**config.mk**
```make
export PLATFORM = asap7
export DESIGN_NAME = reg_writeback
export DESIGN_NICKNAME = d
export VERILOG_FILES = /design/src/rtl/reg_wb_pkg.sv /design/src/rtl/reg_wb_queue.sv /design/src/rtl/reg_writeback.sv
export SDC_FILE = /design/constraint.sdc
export NUM_CORES = 1
export LEC_CHECK = 0
export ABC_AREA = 1
export BUFFER_PORTS_ARGS = -buffer_cell BUFx4_ASAP7_75t_R
export CAP_MARGIN = 10
export CORE_ASPECT_RATIO = 1.1
export CORE_UTILIZATION = 40
export CORNER = TC
export DETAILED_ROUTE_END_ITERATION = 16
export PLACE_DENSITY = 0.68
export SLEW_MARGIN = 20
export SYNTH_ARGS = -nofsm -noshare
export SYNTH_HDL_FRONTEND = slang
export SYNTH_SLANG_ARGS = --single-unit
```
**constraint.sdc**
```tcl
# times in ps, capacitances in fF
create_clock -name clk -period 1028 [get_ports clk]
set_clock_uncertainty 20 [all_clocks]
set_input_delay 102.8 -clock clk [delete_from_list [all_inputs] [get_ports clk]]
set_output_delay 102.8 -clock clk [all_outputs]
set_load 5 [all_outputs]
```
**src/rtl/reg_wb_pkg.sv**
```systemverilog
// Shared writeback types: register/data widths, queue entry and register-file write bundle.
// Latency: n/a (types and constants only).
// Backpressure: n/a.
package reg_wb_pkg;

    localparam int REG_W    = 4;
    localparam int DATA_W   = 32;
    localparam int NUM_REGS = 1 << REG_W;

    // One outstanding load: destination, data-arrived flag, returned data.
    typedef struct packed {
        logic [REG_W-1:0]  reg_idx;
        logic              filled;
        logic [DATA_W-1:0] data;
    } wb_entry_t;

    // One register-file write port transaction.
    typedef struct packed {
        logic              write;
        logic [REG_W-1:0]  reg_idx;
        logic [DATA_W-1:0] data;
    } wb_write_t;

    function automatic logic [NUM_REGS-1:0] reg_onehot(input logic [REG_W-1:0] r);
        logic [NUM_REGS-1:0] one;
        one = {{(NUM_REGS-1){1'b0}}, 1'b1};
        return one << r;
    endfunction

endpackage

```
**src/rtl/reg_wb_queue.sv**
```systemverilog
// In-order outstanding-load queue: allocate at tail, fill oldest unfilled, retire at head.
// Latency: entry fillable the cycle after allocation; a same-cycle fill of the head is offered for retire.
// Backpressure: ld_full blocks allocation (from registered count); mem_ready gates fills.
module reg_wb_queue
    import reg_wb_pkg::*;
#(
    parameter int DEPTH = 4
) (
    input  logic                clk,
    input  logic                rst,
    input  logic                alloc_req,
    input  logic [REG_W-1:0]    alloc_reg,
    input  logic                fill_req,
    input  logic [DATA_W-1:0]   fill_data,
    input  logic                retire_en,
    output logic                ld_full,
    output logic                mem_ready,
    output logic                head_rdy,
    output logic [REG_W-1:0]    head_reg,
    output logic [DATA_W-1:0]   head_data,
    output logic [NUM_REGS-1:0] pending
);

    localparam int PTR_W = $clog2(DEPTH);
    localparam int CNT_W = PTR_W + 1;

    wb_entry_t [DEPTH-1:0] ent_q;
    logic [DEPTH-1:0]      vld_q;
    logic [PTR_W-1:0]      alloc_ptr_q;
    logic [PTR_W-1:0]      fill_ptr_q;
    logic [PTR_W-1:0]      ret_ptr_q;
    logic [CNT_W-1:0]      cnt_q;
    logic [CNT_W-1:0]      ucnt_q;

    logic alloc_do;
    logic fill_do;
    logic fill_bypass;
    logic retire_do;

    assign ld_full   = (cnt_q == CNT_W'(DEPTH));
    assign mem_ready = (ucnt_q != '0);
    assign alloc_do  = alloc_req && !ld_full;
    assign fill_do   = fill_req && mem_ready;

    // A fill landing on the head entry makes it retirable in the same cycle,
    // so load data reaches the write port one cycle after the return.
    assign fill_bypass = fill_do && (fill_ptr_q == ret_ptr_q);
    assign head_rdy    = vld_q[ret_ptr_q] && (ent_q[ret_ptr_q].filled || fill_bypass);
    assign head_reg    = ent_q[ret_ptr_q].reg_idx;
    assign head_data   = ent_q[ret_ptr_q].filled ? ent_q[ret_ptr_q].data : fill_data;
    assign retire_do   = retire_en && head_rdy;

    // Entry storage, pointers and occupancy counters.
    always_ff @(posedge clk) begin
        if (rst) begin
            ent_q       <= '0;
            vld_q       <= '0;
            alloc_ptr_q <= '0;
            fill_ptr_q  <= '0;
            ret_ptr_q   <= '0;
            cnt_q       <= '0;
            ucnt_q      <= '0;
        end else begin
            if (alloc_do) begin
                ent_q[alloc_ptr_q].reg_idx <= alloc_reg;
                ent_q[alloc_ptr_q].filled  <= 1'b0;
                vld_q[alloc_ptr_q]         <= 1'b1;
                alloc_ptr_q                <= alloc_ptr_q + PTR_W'(1);
            end
            if (fill_do) begin
                ent_q[fill_ptr_q].data   <= fill_data;
                ent_q[fill_ptr_q].filled <= 1'b1;
                fill_ptr_q               <= fill_ptr_q + PTR_W'(1);
            end
            // Retire last: a bypassed fill of the head must leave the slot clean.
            if (retire_do) begin
                ent_q[ret_ptr_q].filled <= 1'b0;
                vld_q[ret_ptr_q]        <= 1'b0;
                ret_ptr_q               <= ret_ptr_q + PTR_W'(1);
            end
            cnt_q  <= cnt_q + CNT_W'(alloc_do) - CNT_W'(retire_do);
            ucnt_q <= ucnt_q + CNT_W'(alloc_do) - CNT_W'(fill_do);
        end
    end

    // Pending mask: OR of destination one-hots over live entries (flop-derived only).
    always_comb begin
        pending = '0;
        for (int i = 0; i < DEPTH; i++) begin
            if (vld_q[i]) begin
                pending = pending | reg_onehot(ent_q[i].reg_idx);
            end
        end
    end

endmodule

```
**src/rtl/reg_writeback.sv**
```systemverilog
// Merges execute results and in-order load returns into one register-file write port; tracks hazards.
// Latency: 1 cycle to write (0 with REG_WB_COMB_OUT_EN defined); pending and err always registered.
// Backpressure: none on execute; loads stall via ld_full, returns via mem_ready; violations set sticky err.
module reg_writeback
    import reg_wb_pkg::*;
#(
    parameter int DEPTH = 4
) (
    input  logic                clk,
    input  logic                rst,
    input  logic                ex_valid,
    input  logic [REG_W-1:0]    ex_reg,
    input  logic [DATA_W-1:0]   ex_data,
    input  logic                ld_issue,
    input  logic [REG_W-1:0]    ld_issue_reg,
    output logic                ld_full,
    input  logic                mem_valid,
    input  logic [DATA_W-1:0]   mem_data,
    output logic                mem_ready,
    output logic                write,
    output logic [REG_W-1:0]    write_reg,
    output logic [DATA_W-1:0]   write_data,
    output logic [NUM_REGS-1:0] pending,
    output logic                err
);

    logic              head_rdy;
    logic [REG_W-1:0]  head_reg;
    logic [DATA_W-1:0] head_data;
    wb_write_t         wb_nxt;
    logic              err_q;

    reg_wb_queue #(.DEPTH(DEPTH)) u_queue (
        .clk       (clk),
        .rst       (rst),
        .alloc_req (ld_issue),
        .alloc_reg (ld_issue_reg),
        .fill_req  (mem_valid),
        .fill_data (mem_data),
        .retire_en (!ex_valid),
        .ld_full   (ld_full),
        .mem_ready (mem_ready),
        .head_rdy  (head_rdy),
        .head_reg  (head_reg),
        .head_data (head_data),
        .pending   (pending)
    );

    // Fixed-priority arbitration: execute result first, then a retirable load head.
    always_comb begin
        wb_nxt = '0;
        if (!rst) begin
            if (ex_valid) begin
                wb_nxt = '{write: 1'b1, reg_idx: ex_reg, data: ex_data};
            end else if (head_rdy) begin
                wb_nxt = '{write: 1'b1, reg_idx: head_reg, data: head_data};
            end
        end
    end

`ifdef REG_WB_COMB_OUT_EN
    assign write      = wb_nxt.write;
    assign write_reg  = wb_nxt.reg_idx;
    assign write_data = wb_nxt.data;
`else
    wb_write_t wb_q;

    // Register the arbitration result onto the write port.
    always_ff @(posedge clk) begin
        if (rst) begin
            wb_q <= '0;
        end else begin
            wb_q <= wb_nxt;
        end
    end

    assign write      = wb_q.write;
    assign write_reg  = wb_q.reg_idx;
    assign write_data = wb_q.data;
`endif

    // Sticky protocol error: dropped issue, unexpected return, or WAW against a pending load.
    always_ff @(posedge clk) begin
        if (rst) begin
            err_q <= 1'b0;
        end else begin
            err_q <= err_q
                   | (ld_issue && ld_full)
                   | (mem_valid && !mem_ready)
                   | (ex_valid && pending[ex_reg]);
        end
    end

    assign err = err_q;

endmodule
```
Word level (Yosys, flattened, before mapping)
Cells that the tools add are included.
Operators by class
  add/sub/neg operators: 7
  order comparisons: 7
  eq/ne operators: 2
  shift-type cells: 4
  muxes and demuxes: 40
  bitwise operators: 9
  reduce and logical (&&, ||, !) cells: 16
Operators by type and width (number)
  $bwmux W148: 5
  $mux W148: 5
  $demux W37 S2: 5
  $mux W37: 4
  $mux W33: 3
  $bmux W37 S2: 1
  $mux W16: 4
  $mux W32: 2
  $shl A1 B4 Y16 const A: 4
  $or A16 B16 Y16: 3
  $mux W4: 3
  $logic_and A1 B1 Y1: 11
  $lt A2 B3 Y1 const B: 3
  $add A2 B1 Y2 const B: 3
  $add A3 B1 Y3: 2
  $ge A2 B1 Y1 const B: 3
  $sub A3 B1 Y3: 2
  $lt A4 B5 Y1 const B: 1
  $and A4 B4 Y4: 1
  $bmux W1 S4: 1
  $demux W1 S2: 2
  $mux W1: 4
  $not A4 Y4: 1
  $or A4 B4 Y4: 1
  other kinds (7): 11
Word-level totals
  flip-flop bits (word level): 202
  output and inout port bits: 56
  logic and storage cells: 107

Depth between registers and ports, before layout
Gate-level depths: netlist (run 1).
  depth in word-level cells: 14
  depth in mapped cells: 14
  mapped depth without buffers: 13

Hierarchy
Synthesis (run 1) repeated with hierarchy kept, for this count alone.
Unflattened totals
  cells, all modules: 1240
  area total of the unflattened synthesis: 154.300 sq um
By module, submodules not included
  reg_wb_queue: times used 1, cells each 1039, area an instance 127.677 sq um
  reg_writeback: times used 1, cells each 201, area an instance 26.623 sq um

Least setup slack after synthesis (run 1)
OpenSTA, ideal clock, no wires.
  path type: register to register
  start point: reg u_queue.ucnt_q[1]
  end point: reg u_queue.cnt_q[2]
  arrival time: 335.3 ps
  data required time: 987.6 ps
  slack: 652.4 ps
  cell stages (with the launch flop): 13
  period minus slack after synthesis: 375.6 ps
  cells stage by stage: DFFHQNx1 AND2x2 NAND2x2 NAND2x1 OR3x1 NAND2x2 NAND2x2 XOR2x2 NAND2x1 INVx1 FAx1 XOR2x2 NOR2x1
On the way
  word-level cells in the longest chain between the ends: 7
RTL lines
  start: declaration: line reg_wb_queue.sv:33  | logic [CNT_W-1:0] ucnt_q;
  start signal: assignment: line reg_wb_queue.sv:82  | ucnt_q <= ucnt_q + CNT_W'(alloc_do) - CNT_W'(fill_do);
  $reduce_bool A3 Y1: line reg_wb_queue.sv:41  | assign mem_ready = (ucnt_q != '0);
  named net mem_ready: line reg_writeback.sv:19  | output logic mem_ready,
  $logic_and A1 B1 Y1: line reg_wb_queue.sv:43  | assign fill_do = fill_req && mem_ready;
  $logic_and A1 B1 Y1: line reg_wb_queue.sv:47  | assign fill_bypass = fill_do && (fill_ptr_q == ret_ptr_q);
  $logic_or A1 B1 Y1: line reg_wb_queue.sv:48  | assign head_rdy = vld_q[ret_ptr_q] && (ent_q[ret_ptr_q].filled || fill_bypass);
  $logic_and A1 B1 Y1: line reg_wb_queue.sv:48
  $logic_and A1 B1 Y1: line reg_wb_queue.sv:51  | assign retire_do = retire_en && head_rdy;
  $sub A3 B1 Y3: line reg_wb_queue.sv:81  | cnt_q <= cnt_q + CNT_W'(alloc_do) - CNT_W'(retire_do);
  end signal: assignment: line reg_wb_queue.sv:81
  end: declaration: line reg_wb_queue.sv:32  | logic [CNT_W-1:0] cnt_q;
The timed path passes the listed nets, and every way through them passes these cells.
A chain may end at the register's enable or synchronous reset.

Worst setup path in the final report (run 1)
  start point: reg u_queue.ret_ptr_q[0]
  end point: reg u_queue.cnt_q[2]
On the way
  word-level cells in the longest chain between the ends: 6
  elaborated cells on any way between the ends: 10
  classes of those cells: 1 x add/sub; 1 x eq/ne; 4 x mux; 4 x reduce/logical
RTL lines
  start: declaration: line reg_wb_queue.sv:31  | logic [PTR_W-1:0] ret_ptr_q;
  start signal: assignment: line reg_wb_queue.sv:79  | ret_ptr_q <= ret_ptr_q + PTR_W'(1);
  $bmux W37 S2 or $eq A2 B2 Y1 (tied branches): line reg_wb_queue.sv:48, reg_wb_queue.sv:47
  $mux W37 or $logic_and A1 B1 Y1 (tied branches)
  $logic_or A1 B1 Y1: line reg_wb_queue.sv:48
  $logic_and A1 B1 Y1 (*): line reg_wb_queue.sv:48
  $logic_and A1 B1 Y1 (*): line reg_wb_queue.sv:51
  $sub A3 B1 Y3 (*): line reg_wb_queue.sv:81
Mark *: on every way between the ends. The rest lies on a longest branch, timed or not. The select of a mux whose other input is x is not followed.

==> run_results.csv, run 1 <==
group,metric,value,unit
run,max_cap_viol_count,0,
cells_and_area,fin_nets,1391,
route,detail_route.wirelength,3410,um
route,post-route-drc-count,0,
route,vias,11075,
route,route.antenna.remaining_nets,0,
clocking,cts.clk_slew.worst_paths,16,ps
sta,timing.final.hold_violations,0,
floorplanning,placeableCoreArea,386,um^2
pwr,power.switching_fraction,28.8,%
floorplanning,top_level_ports,133,
logic_synthesis,yosys_register_bits,202,
clocking,root_buffer,"BUFx4",
clocking,htreeDepth,1,
logic_synthesis,postSynthNetCount,1314,
logic_synthesis,synth.distinct_cells,32,
sta,timing.hold.ws,12.0,ps
critical_path,critical_path_fanouts_max,40,
cells_and_area,largest_register_ffs,148,
worst_hold_path,min-delay-path-class,"input pin to register",
cells_and_area,num_antenna_cells,0,
logic_synthesis,ys_top_cells_by_area,"DFFHQNx1 (38%), OA21x2 (11%), NAND2x1 (6.6%)",
clocking,postCtsResizedCells,0,
global_routing,number_of_global_route_vias_before_repair,9957,
sta,worst_slew_pin_slew,225,ps
logic_synthesis,synthesis.area,156,um^2
sta,final-max-slew-violation-count,0,
route,via_per_inst,7.49,
cells_and_area,area_growth,12.0,%
pwr,p_seq_share,42.3,%
route,drt-pass1-iter-count,4,
pwr,power.ir.vdd_worst,1.24,mV
logic_synthesis,yosys_warnings,1,
sta,final.min_clock_period,605,ps
critical_path,startpoint_kind_of_the_worst_setup_timing_path,"register",
floorplanning,die-height,22.7,um
logic_synthesis,asr_flop_ratio_synth,0,%
floorplanning,initial_utilization,40.6,%
sta,timing.slew.headroom,29.7,%
outcome,status,"completed",
global_routing,overflow_after_grt,0,
logic_synthesis,post-synth-top-area-cell,"DFFHQNx1",
cells_and_area,final_cells,1478,
pwr,switching_power,205,uW
sta,tns,0,ps
sta,finalSetupViolCount,0,
sta,timing.fmax,1.65,GHz
clocking,tritoncts,"built",
pwr,clock_power_share,28.4,%
global_routing,grt.total_usage,8.57,%
sta,setup_slack,423,ps
floorplanning,design.die.area,474,um^2
clocking,cts_made_buffers,25,
clocking,postCtsSetupRepairBufs,0,
logic_synthesis,synth_largest_type_area_fraction,37.7,%
cells_and_area,final_layout_size_suffix_gt1_share,40.7,%
pwr,p_comb_share,29.2,%
placement,place_congestion,0.568,
logic_synthesis,post_synth_inst_count,1235,
clocking,clock_path_buffers,3,
floorplanning,die_w,20.9,um
route,drt-initial-drc-count,356,
global_routing,global_route_wire_length_before_repair,5250,um
pwr,power_leakage,166,nW
critical_path,setup.worst_path.end_class,"register",
pwr,intPower,505,uW
sta,grt_setup_unrepaired,"false",
sta,layout_worst_path_cycle_share,58.8,%
logic_synthesis,synth.top_cells.by_count,"DFFHQNx1 (202), OA21x2 (171), INVx1 (149)",
placement,place_hpwl,2240,um
route,routedWlPerCell,2.31,um
pwr,total_power,710,uW
placement,io_buffers,132,
critical_path,worst_ep_arrival_time,673,ps
logic_synthesis,syn-mean-instance-area,0.127,um^2
critical_path,critical_path_data_required_time,1097,ps
placement,post_place_cells,1433,
clocking,clock_latency,96,ps
logic_synthesis,synth-main-ff-cell,"DFFHQNx1",
logic_synthesis,yosysSeqAreaShare,37.7,%
placement,dp_slack,420,ps
floorplanning,num_rows,76,
logic_synthesis,synth_most_common_cell,"DFFHQNx1",
global_routing,grt_start_max_net_pins,117,
clocking,cts.sinks,202,
pwr,total_power_per_unit_cell_area,4050,nW/um^2
critical_path,criticalPathCategory,"register to register",
clocking,ctsHoldBuffers,0,
==> worst max-delay path, cell delays in order, from the launching register on <==
cell and delay, ps:
DFFHQNx1 84, NOR2x2 32, INVx2 100, OA22x2 103
AND2x4 41, NAND2x2 10, NAND2x2 19, INVx2 62
NAND2x1 39, FAx1 28, XOR2x2 41, NOR2x1 9
==> routing by layer <==
| layer | part of all wire [%] | track usage, % | routed length (um) |
|---|---|---|---|
| M3 | 46 | 16.9 | 1580 |
| M2 | 41 | 20.8 | 1390 |
| M4 | 9.4 | 2.17 | 319 |
| M6 | 0 | 0 | 0 |
| M5 | 3.4 | 1.99 | 116 |
| M7 | 0 | 0 | 0 |
==> placed cells by master (no fill, tap or decap), types with 5 or more instances in the layout <==
| cell type | n |
|---|---|
| OAI22x1 | 38 |
| AND3x1 | 43 |
| AO22x1 | 10 |
| NAND2x1 | 118 |
| NOR2x1 | 34 |
| BUFx4 | 135 |
| AO21x1 | 67 |
| AOI21x1 | 12 |
| DFFHQNx1 | 202 |
| OR2x2 | 17 |
| OAI21x1 | 24 |
| AND2x2 | 75 |
| BUFx8 | 22 |
| NAND3x1 | 50 |
| BUFx3 | 8 |
| OA21x2 | 171 |
| INVx1 | 148 |
| INVx2 | 5 |
| BUFx10 | 5 |
| OA211x2 | 70 |
| XOR2x2 | 5 |
| AO221x1 | 32 |
==> stage by stage <==
stage	area, um^2	utilization (%)
global placement	168	43.6
global route	175	45.4
floorplan	156	-
detailed placement	168	43.6
CTS	175	45.3
finish	175	45.4
==> power by group through the flow <==
stage | Sequential, mW | Combinational, mW | Clock [mW]
after floorplan | 0.303 | 0.176 | 0
after global placement | 0.308 | 0.203 | 0
after detailed placement | 0.308 | 0.204 | 0
after CTS | 0.301 | 0.205 | 0.204
after global routing | 0.302 | 0.217 | 0.212
final | 0.301 | 0.207 | 0.202
==> logic make-up after synthesis <==
logic type      Yosys count  synth area share [%]
compound gates          426                  30.4
simple gates            350                  22.2
buf+inv                 249                  8.89
flops                   202                  37.7
xor+xnor                  6                 0.615
fa+ha+maj                 2                 0.261
==> area by class of cell <==
class | count | area (um^2)
fillers | 1902 | 211
multi-input cells | 784 | 83.6
flip-flops and latches | 202 | 58.9
repair buffers | 144 | 14.8
inverters | 155 | 6.93
clock buffers | 39 | 6.37
well taps | 152 | 4.43
clock inverters | 2 | 0.146
==> worst paths after layout <==
| path | startpoint | to | slack [ps] | depth (start not counted) |
|---|---|---|---|---|
| worst max register to register | u_queue.ret_ptr_q[0] | u_queue.cnt_q[2] | 423 | 11 |
| worst max-delay path | u_queue.ret_ptr_q[0] | u_queue.cnt_q[2] | 423 | 11 |
| worst min-delay path | rst | err | 12 | 2 |
| worst min register to register | u_queue.ent_q[143] | u_queue.ent_q[143] | 50 | 2 |
(Power assumes the default switching activity.)
==> run 2, diff against run 1 <==
Clock period 1028 ps to 580 ps, I/O delays scaled along.
==> run_results.csv, run 2 (synthesis gave the netlist of run 1 again) <==
group,metric,value,unit
outcome,status,"completed",
sta,timing.hold.ws,5.58,ps
global_routing,global_route_wire_length_before_repair,5600,um
route,detail_route.wirelength,3600,um
critical_path,reg2reg_from,"u_queue.ret_ptr_q[1]",
sta,worst_slew_pin_slew,221,ps
cells_and_area,fin_nets,1526,
sta,timing.fmax,2.09,GHz
critical_path,critical_path_fanouts_max,11,
route,post-route-drc-count,0,
critical_path,critical_path_origin,"u_queue.ent_q[73]",
pwr,power.ir.vdd_worst,2.36,mV
sta,tns,0,ps
clocking,htreeDepth,1,
global_routing,grt_start_max_net_pins,115,
worst_hold_path,hold_start,"ex_data[29]",
floorplanning,top_level_ports,133,
critical_path,worst_setup_path_endpoint,"pending[10]",
worst_hold_path,min-delay-path-class,"input pin to register",
clocking,clock_path_buffers,3,
cells_and_area,fill_cell_instance_count_of_the_final_layout,1933,
floorplanning,die_w,20.9,um
sta,final.min_clock_period,479,ps
run,max_cap_viol_count,0,
critical_path,startpoint_kind_of_the_worst_setup_timing_path,"register",
critical_path,setup.worst_path.end_class,"output pin",
cells_and_area,largest_register_ffs,148,
floorplanning,placeableCoreArea,386,um^2
floorplanning,design.die.area,474,um^2
floorplanning,die-height,22.7,um
critical_path,register_to_register_path_depth,9,
sta,timing.slew.headroom,31.0,%
global_routing,overflow_after_grt,0,
cells_and_area,num_antenna_cells,0,
global_routing,number_of_global_route_vias_before_repair,10859,
sta,finalSetupViolCount,0,
clocking,cts_made_buffers,24,
cells_and_area,mostFrequentLayoutCell,"DFFHQNx1",
sta,timing.final.hold_violations,0,
clocking,cts.sinks,202,
critical_path,rrSetupSlack,120,ps
cells_and_area,layout.cells.most_common_list,"DFFHQNx1 (202), OA21x2 (171), INVx1 (148)",
cells_and_area,final_layout_size_suffix_gt1_share,46.3,%
critical_path,worst_ep_arrival_time,401,ps
route,routedWlPerCell,2.23,um
pwr,power_leakage,176,nW
pwr,total_power_per_unit_cell_area,6850,nW/um^2
placement,io_buffers,132,
route,vias,11748,
clocking,tritoncts,"built",
cells_and_area,area_growth,18.3,%
clocking,clock_latency,96,ps
global_routing,grt.total_usage,9.01,%
clocking,postCtsSetupRepairBufs,0,
sta,grt_setup_unrepaired,"false",
placement,place_congestion,0.570,
sta,layout_worst_path_cycle_share,82.6,%
clocking,cts.clk_slew.worst_paths,16,ps
critical_path,critical_path_data_required_time,502,ps
placement,place_hpwl,2290,um
floorplanning,initial_utilization,40.6,%
clocking,postCtsResizedCells,0,
sta,final-max-slew-violation-count,0,
critical_path,r2r-end,"write_data[30]",
route,via_per_inst,7.27,
route,drt-pass1-iter-count,5,
critical_path,criticalPathCategory,"register to output pin",
floorplanning,num_rows,76,
clocking,root_buffer,"BUFx4",
route,route.antenna.remaining_nets,0,
pwr,total_power,1.27,mW
route,drt-initial-drc-count,272,
clocking,ctsHoldBuffers,113,
## run 2: critical path, stage by stage (launching register included)
cell      delay (ps)
DFFHQNx1          95
INVx1             83
NAND3x1           48
NAND2x1           19
OR2x2             26
BUFx4             30
## run 2: layout make-up
| type | count | area, um^2 | share of cell area (%) |
|---|---|---|---|
| multi-input cells | 784 | 83.6 | 45.2 |
| flip-flops and latches | 202 | 58.9 | 31.8 |
| repair buffers | 280 | 24.7 | 13.4 |
| inverters | 155 | 6.93 | 3.74 |
| clock buffers | 41 | 6.34 | 3.43 |
| well taps | 152 | 4.43 | 2.40 |
| clock inverters | 1 | 0.117 | 0.0630 |
## run 2: power breakdown
group	internal (mW)	switching [mW]	total, mW
clock	0.206	0.149	0.354
combinational	0.190	0.190	0.380
sequential	0.502	0.0304	0.532
total	0.898	0.369	1.27
## run 2: worst min path at each step
| stage | endpoint | slack, ps | cells after the start |
|---|---|---|---|
| global route | write_data[29] | 0.5 | 4 |
| finish | write_data[29] | 6 | 4 |
| floorplan | u_queue.ent_q[0] | 49 | 1 |
| global placement | u_queue.ent_q[143] | 51 | 2 |
| CTS | write_data[31] | 0.06 | 4 |
| detailed placement | u_queue.ent_q[143] | 51 | 2 |
## run 2: metal layers
metal	vias to the layer above	routed length, um	GRT usage [%]
M1	4600	-	-
M2	6394	1420	21.6
M3	653	1730	18.5
M4	101	344	2.02
M5	0	98	1.67
M6	0	0	0
M7	-	0	0
## run 2: per-stage QoR
stage	area, um^2	setup WS (ps)	std cells	util [%]
6_report	185	101	1615	48.0
5_1_grt	185	87.1	1615	48.0
4_1_cts	184	102	1597	47.6
3_5_place_dp	169	124	1442	43.8
3_3_place_gp	169	130	1442	43.8
2_1_floorplan	156	204	1235	-
==> run 3, diff against run 2 <==
Settings changed: PLACE_DENSITY 0.68 to 0.7.
Clock period 580 ps to 399 ps, I/O delays scaled along.
==> run_results.csv, run 3 (synthesis gave the netlist of run 1 again) <==
group,metric,value,unit
clocking,root_buffer,"BUFx4",
floorplanning,design.die.area,474,um^2
sta,timing.slew.headroom,48.0,%
pwr,total_power_per_unit_cell_area,9600,nW/um^2
critical_path,cp_cell_sequence,"NOR2x1 -> NAND3x1 -> NAND2x1 -> OR2x2 -> BUFx4",
floorplanning,die-height,22.7,um
floorplanning,top_level_ports,133,
critical_path,register_to_register_path_depth,13,
route,drt-pass1-iter-count,4,
critical_path,cpPeakStageDelay,65,ps
cells_and_area,multi_input_comb_area,84.0,um^2
global_routing,overflow_after_grt,0,
placement,place_congestion,0.551,
pwr,clock_power_share,25.9,%
worst_hold_path,hold_start,"rst",
route,via_per_inst,7.14,
critical_path,critical_path_origin,"u_queue.vld_q[0]",
route,drt-initial-drc-count,265,
critical_path,rrSetupSlack,16,ps
pwr,power.switching_fraction,29.5,%
clocking,htreeDepth,1,
global_routing,global_route_wire_length_before_repair,5800,um
critical_path,startpoint_kind_of_the_worst_setup_timing_path,"register",
critical_path,critical_path_fanouts_max,8,
cells_and_area,num_antenna_cells,0,
sta,setup_slack,9.65,ps
clocking,cts.sinks,202,
global_routing,grt.total_usage,9.39,%
clocking,cts_made_buffers,25,
route,routedWlPerCell,2.14,um
critical_path,critPathBufInv,1,
route,post-route-drc-count,0,
pwr,power_leakage,188,nW
floorplanning,num_rows,76,
critical_path,crit_path_top_delay_cell,"DFFHQNx1",
pwr,switching_power,550,uW
critical_path,setup.worst_path.end_class,"output pin",
route,route.antenna.remaining_nets,0,
pwr,total_power,1.86,mW
sta,worst_slew_pin_slew,166,ps
sta,finalSetupViolCount,0,
floorplanning,die_w,20.9,um
critical_path,criticalPathCategory,"register to output pin",
floorplanning,initial_utilization,40.6,%
sta,final-max-slew-violation-count,0,
critical_path,critical_path_data_required_time,339,ps
global_routing,number_of_global_route_vias_before_repair,11384,
pwr,intPower,1.31,mW
worst_hold_path,min-delay-path-class,"input pin to register",
cells_and_area,layout.cells.most_common_list,"BUFx2 (231), DFFHQNx1 (197), OA21x2 (171)",
pwr,p_comb_share,32.7,%
pwr,p_seq_share,41.4,%
sta,layout_worst_path_cycle_share,97.6,%
placement,placed_cell_area,171,um^2
cells_and_area,finalInstanceArea,194,um^2
sta,timing.fmax,2.57,GHz
cells_and_area,area.sequential,59.0,um^2
placement,place_hpwl,2290,um
cells_and_area,fin_nets,1640,
cells_and_area,largest_register_ffs,148,
critical_path,reg2reg_from,"u_queue.ret_ptr_q[0]",
sta,final.min_clock_period,389,ps
cells_and_area,final_layout_size_suffix_gt1_share,51.3,%
pwr,power.ir.vdd_worst,3.56,mV
outcome,status,"completed",
clocking,cts.clk_slew.worst_paths,16,ps
critical_path,r2r-end,"u_queue.cnt_q[2]",
critical_path,cp_top_family,"simple AND/OR/NAND/NOR gates",
clocking,tritoncts,"built",
sta,timing.hold.ws,4.80,ps
critical_path,worst_setup_path_endpoint,"pending[13]",
sta,timing.final.hold_violations,0,
cells_and_area,area_growth,23.9,%
critical_path,worst_ep_arrival_time,329,ps
global_routing,grt_start_max_net_pins,68,
clocking,clock_path_buffers,3,
route,detail_route.wirelength,3700,um
placement,io_buffers,132,
route,vias,12340,
cells_and_area,fill_cell_instance_count_of_the_final_layout,1901,
run,max_cap_viol_count,0,
clocking,clock_latency,98,ps
cells_and_area,mostFrequentLayoutCell,"BUFx2",
placement,dp_slack,10.6,ps
critical_path,critical_path_depth,5,
sta,grt_setup_unrepaired,"true",
floorplanning,placeableCoreArea,386,um^2
-- run 3: stage by stage --
stage | utilization, % | std cells | TNS, ps
after CTS | 50.0 | 1724 | 0
after floorplan | - | 1235 | 0
after detailed placement | 44.2 | 1459 | 0
after global routing | 50.3 | 1729 | -42.4
after global placement | 44.2 | 1459 | 0
final | 50.3 | 1729 | 0
-- run 3: area by class of cell --
class / count / share of cell area (%)
clock buffers: 41 / 3.02
clock inverters: 2 / 0.0752
inverters: 155 / 3.62
multi-input cells: 784 / 43.3
flip-flops and latches: 202 / 30.4
well taps: 152 / 2.29
repair buffers: 393 / 17.2
-- run 3: worst register-to-register path, delay by kind of cell (launching register included) --
family	cells	stage delay, ps
flops	1	88
compound gates	1	27
buf+inv	3	47
simple gates	6	94
xor+xnor	2	66
fa+ha+maj	1	28
-- run 3: how the worst min path moves through the flow --
stage / depth (start not counted) / to
finish: 5 / u_queue.ucnt_q[1]
global route: 6 / u_queue.ret_ptr_q[0]
CTS: 5 / write_data[0]
detailed placement: 2 / err
global placement: 2 / err
floorplan: 1 / u_queue.ent_q[0]
-- run 3: routing by layer --
metal	vias up	wire length, um	GRT usage, %
M1	4828	-	-
M3	735	1800	19.3
M7	-	0	0
M6	0	0	0
M5	0	79	1.61
M2	6685	1460	22.8
M4	92	371	1.82
-- run 3: timing repair --
item | in CTS | in global routing
hold buffers | 222 | 1
pin swaps | 0 | 1
setup buffers | 0 | 4
setup endpoints to repair | 13 | 17
hold endpoints to repair | 191 | 1
resized for setup | 9 | 9
-- run 3: power groups by stage --
| stage | Combinational [mW] | Clock (mW) | Sequential, mW |
|---|---|---|---|
| floorplan | 0.454 | 0 | 0.782 |
| global placement | 0.542 | 0 | 0.789 |
| detailed placement | 0.545 | 0 | 0.789 |
| CTS | 0.601 | 0.487 | 0.770 |
| global route | 0.636 | 0.508 | 0.773 |
| finish | 0.609 | 0.483 | 0.770 |
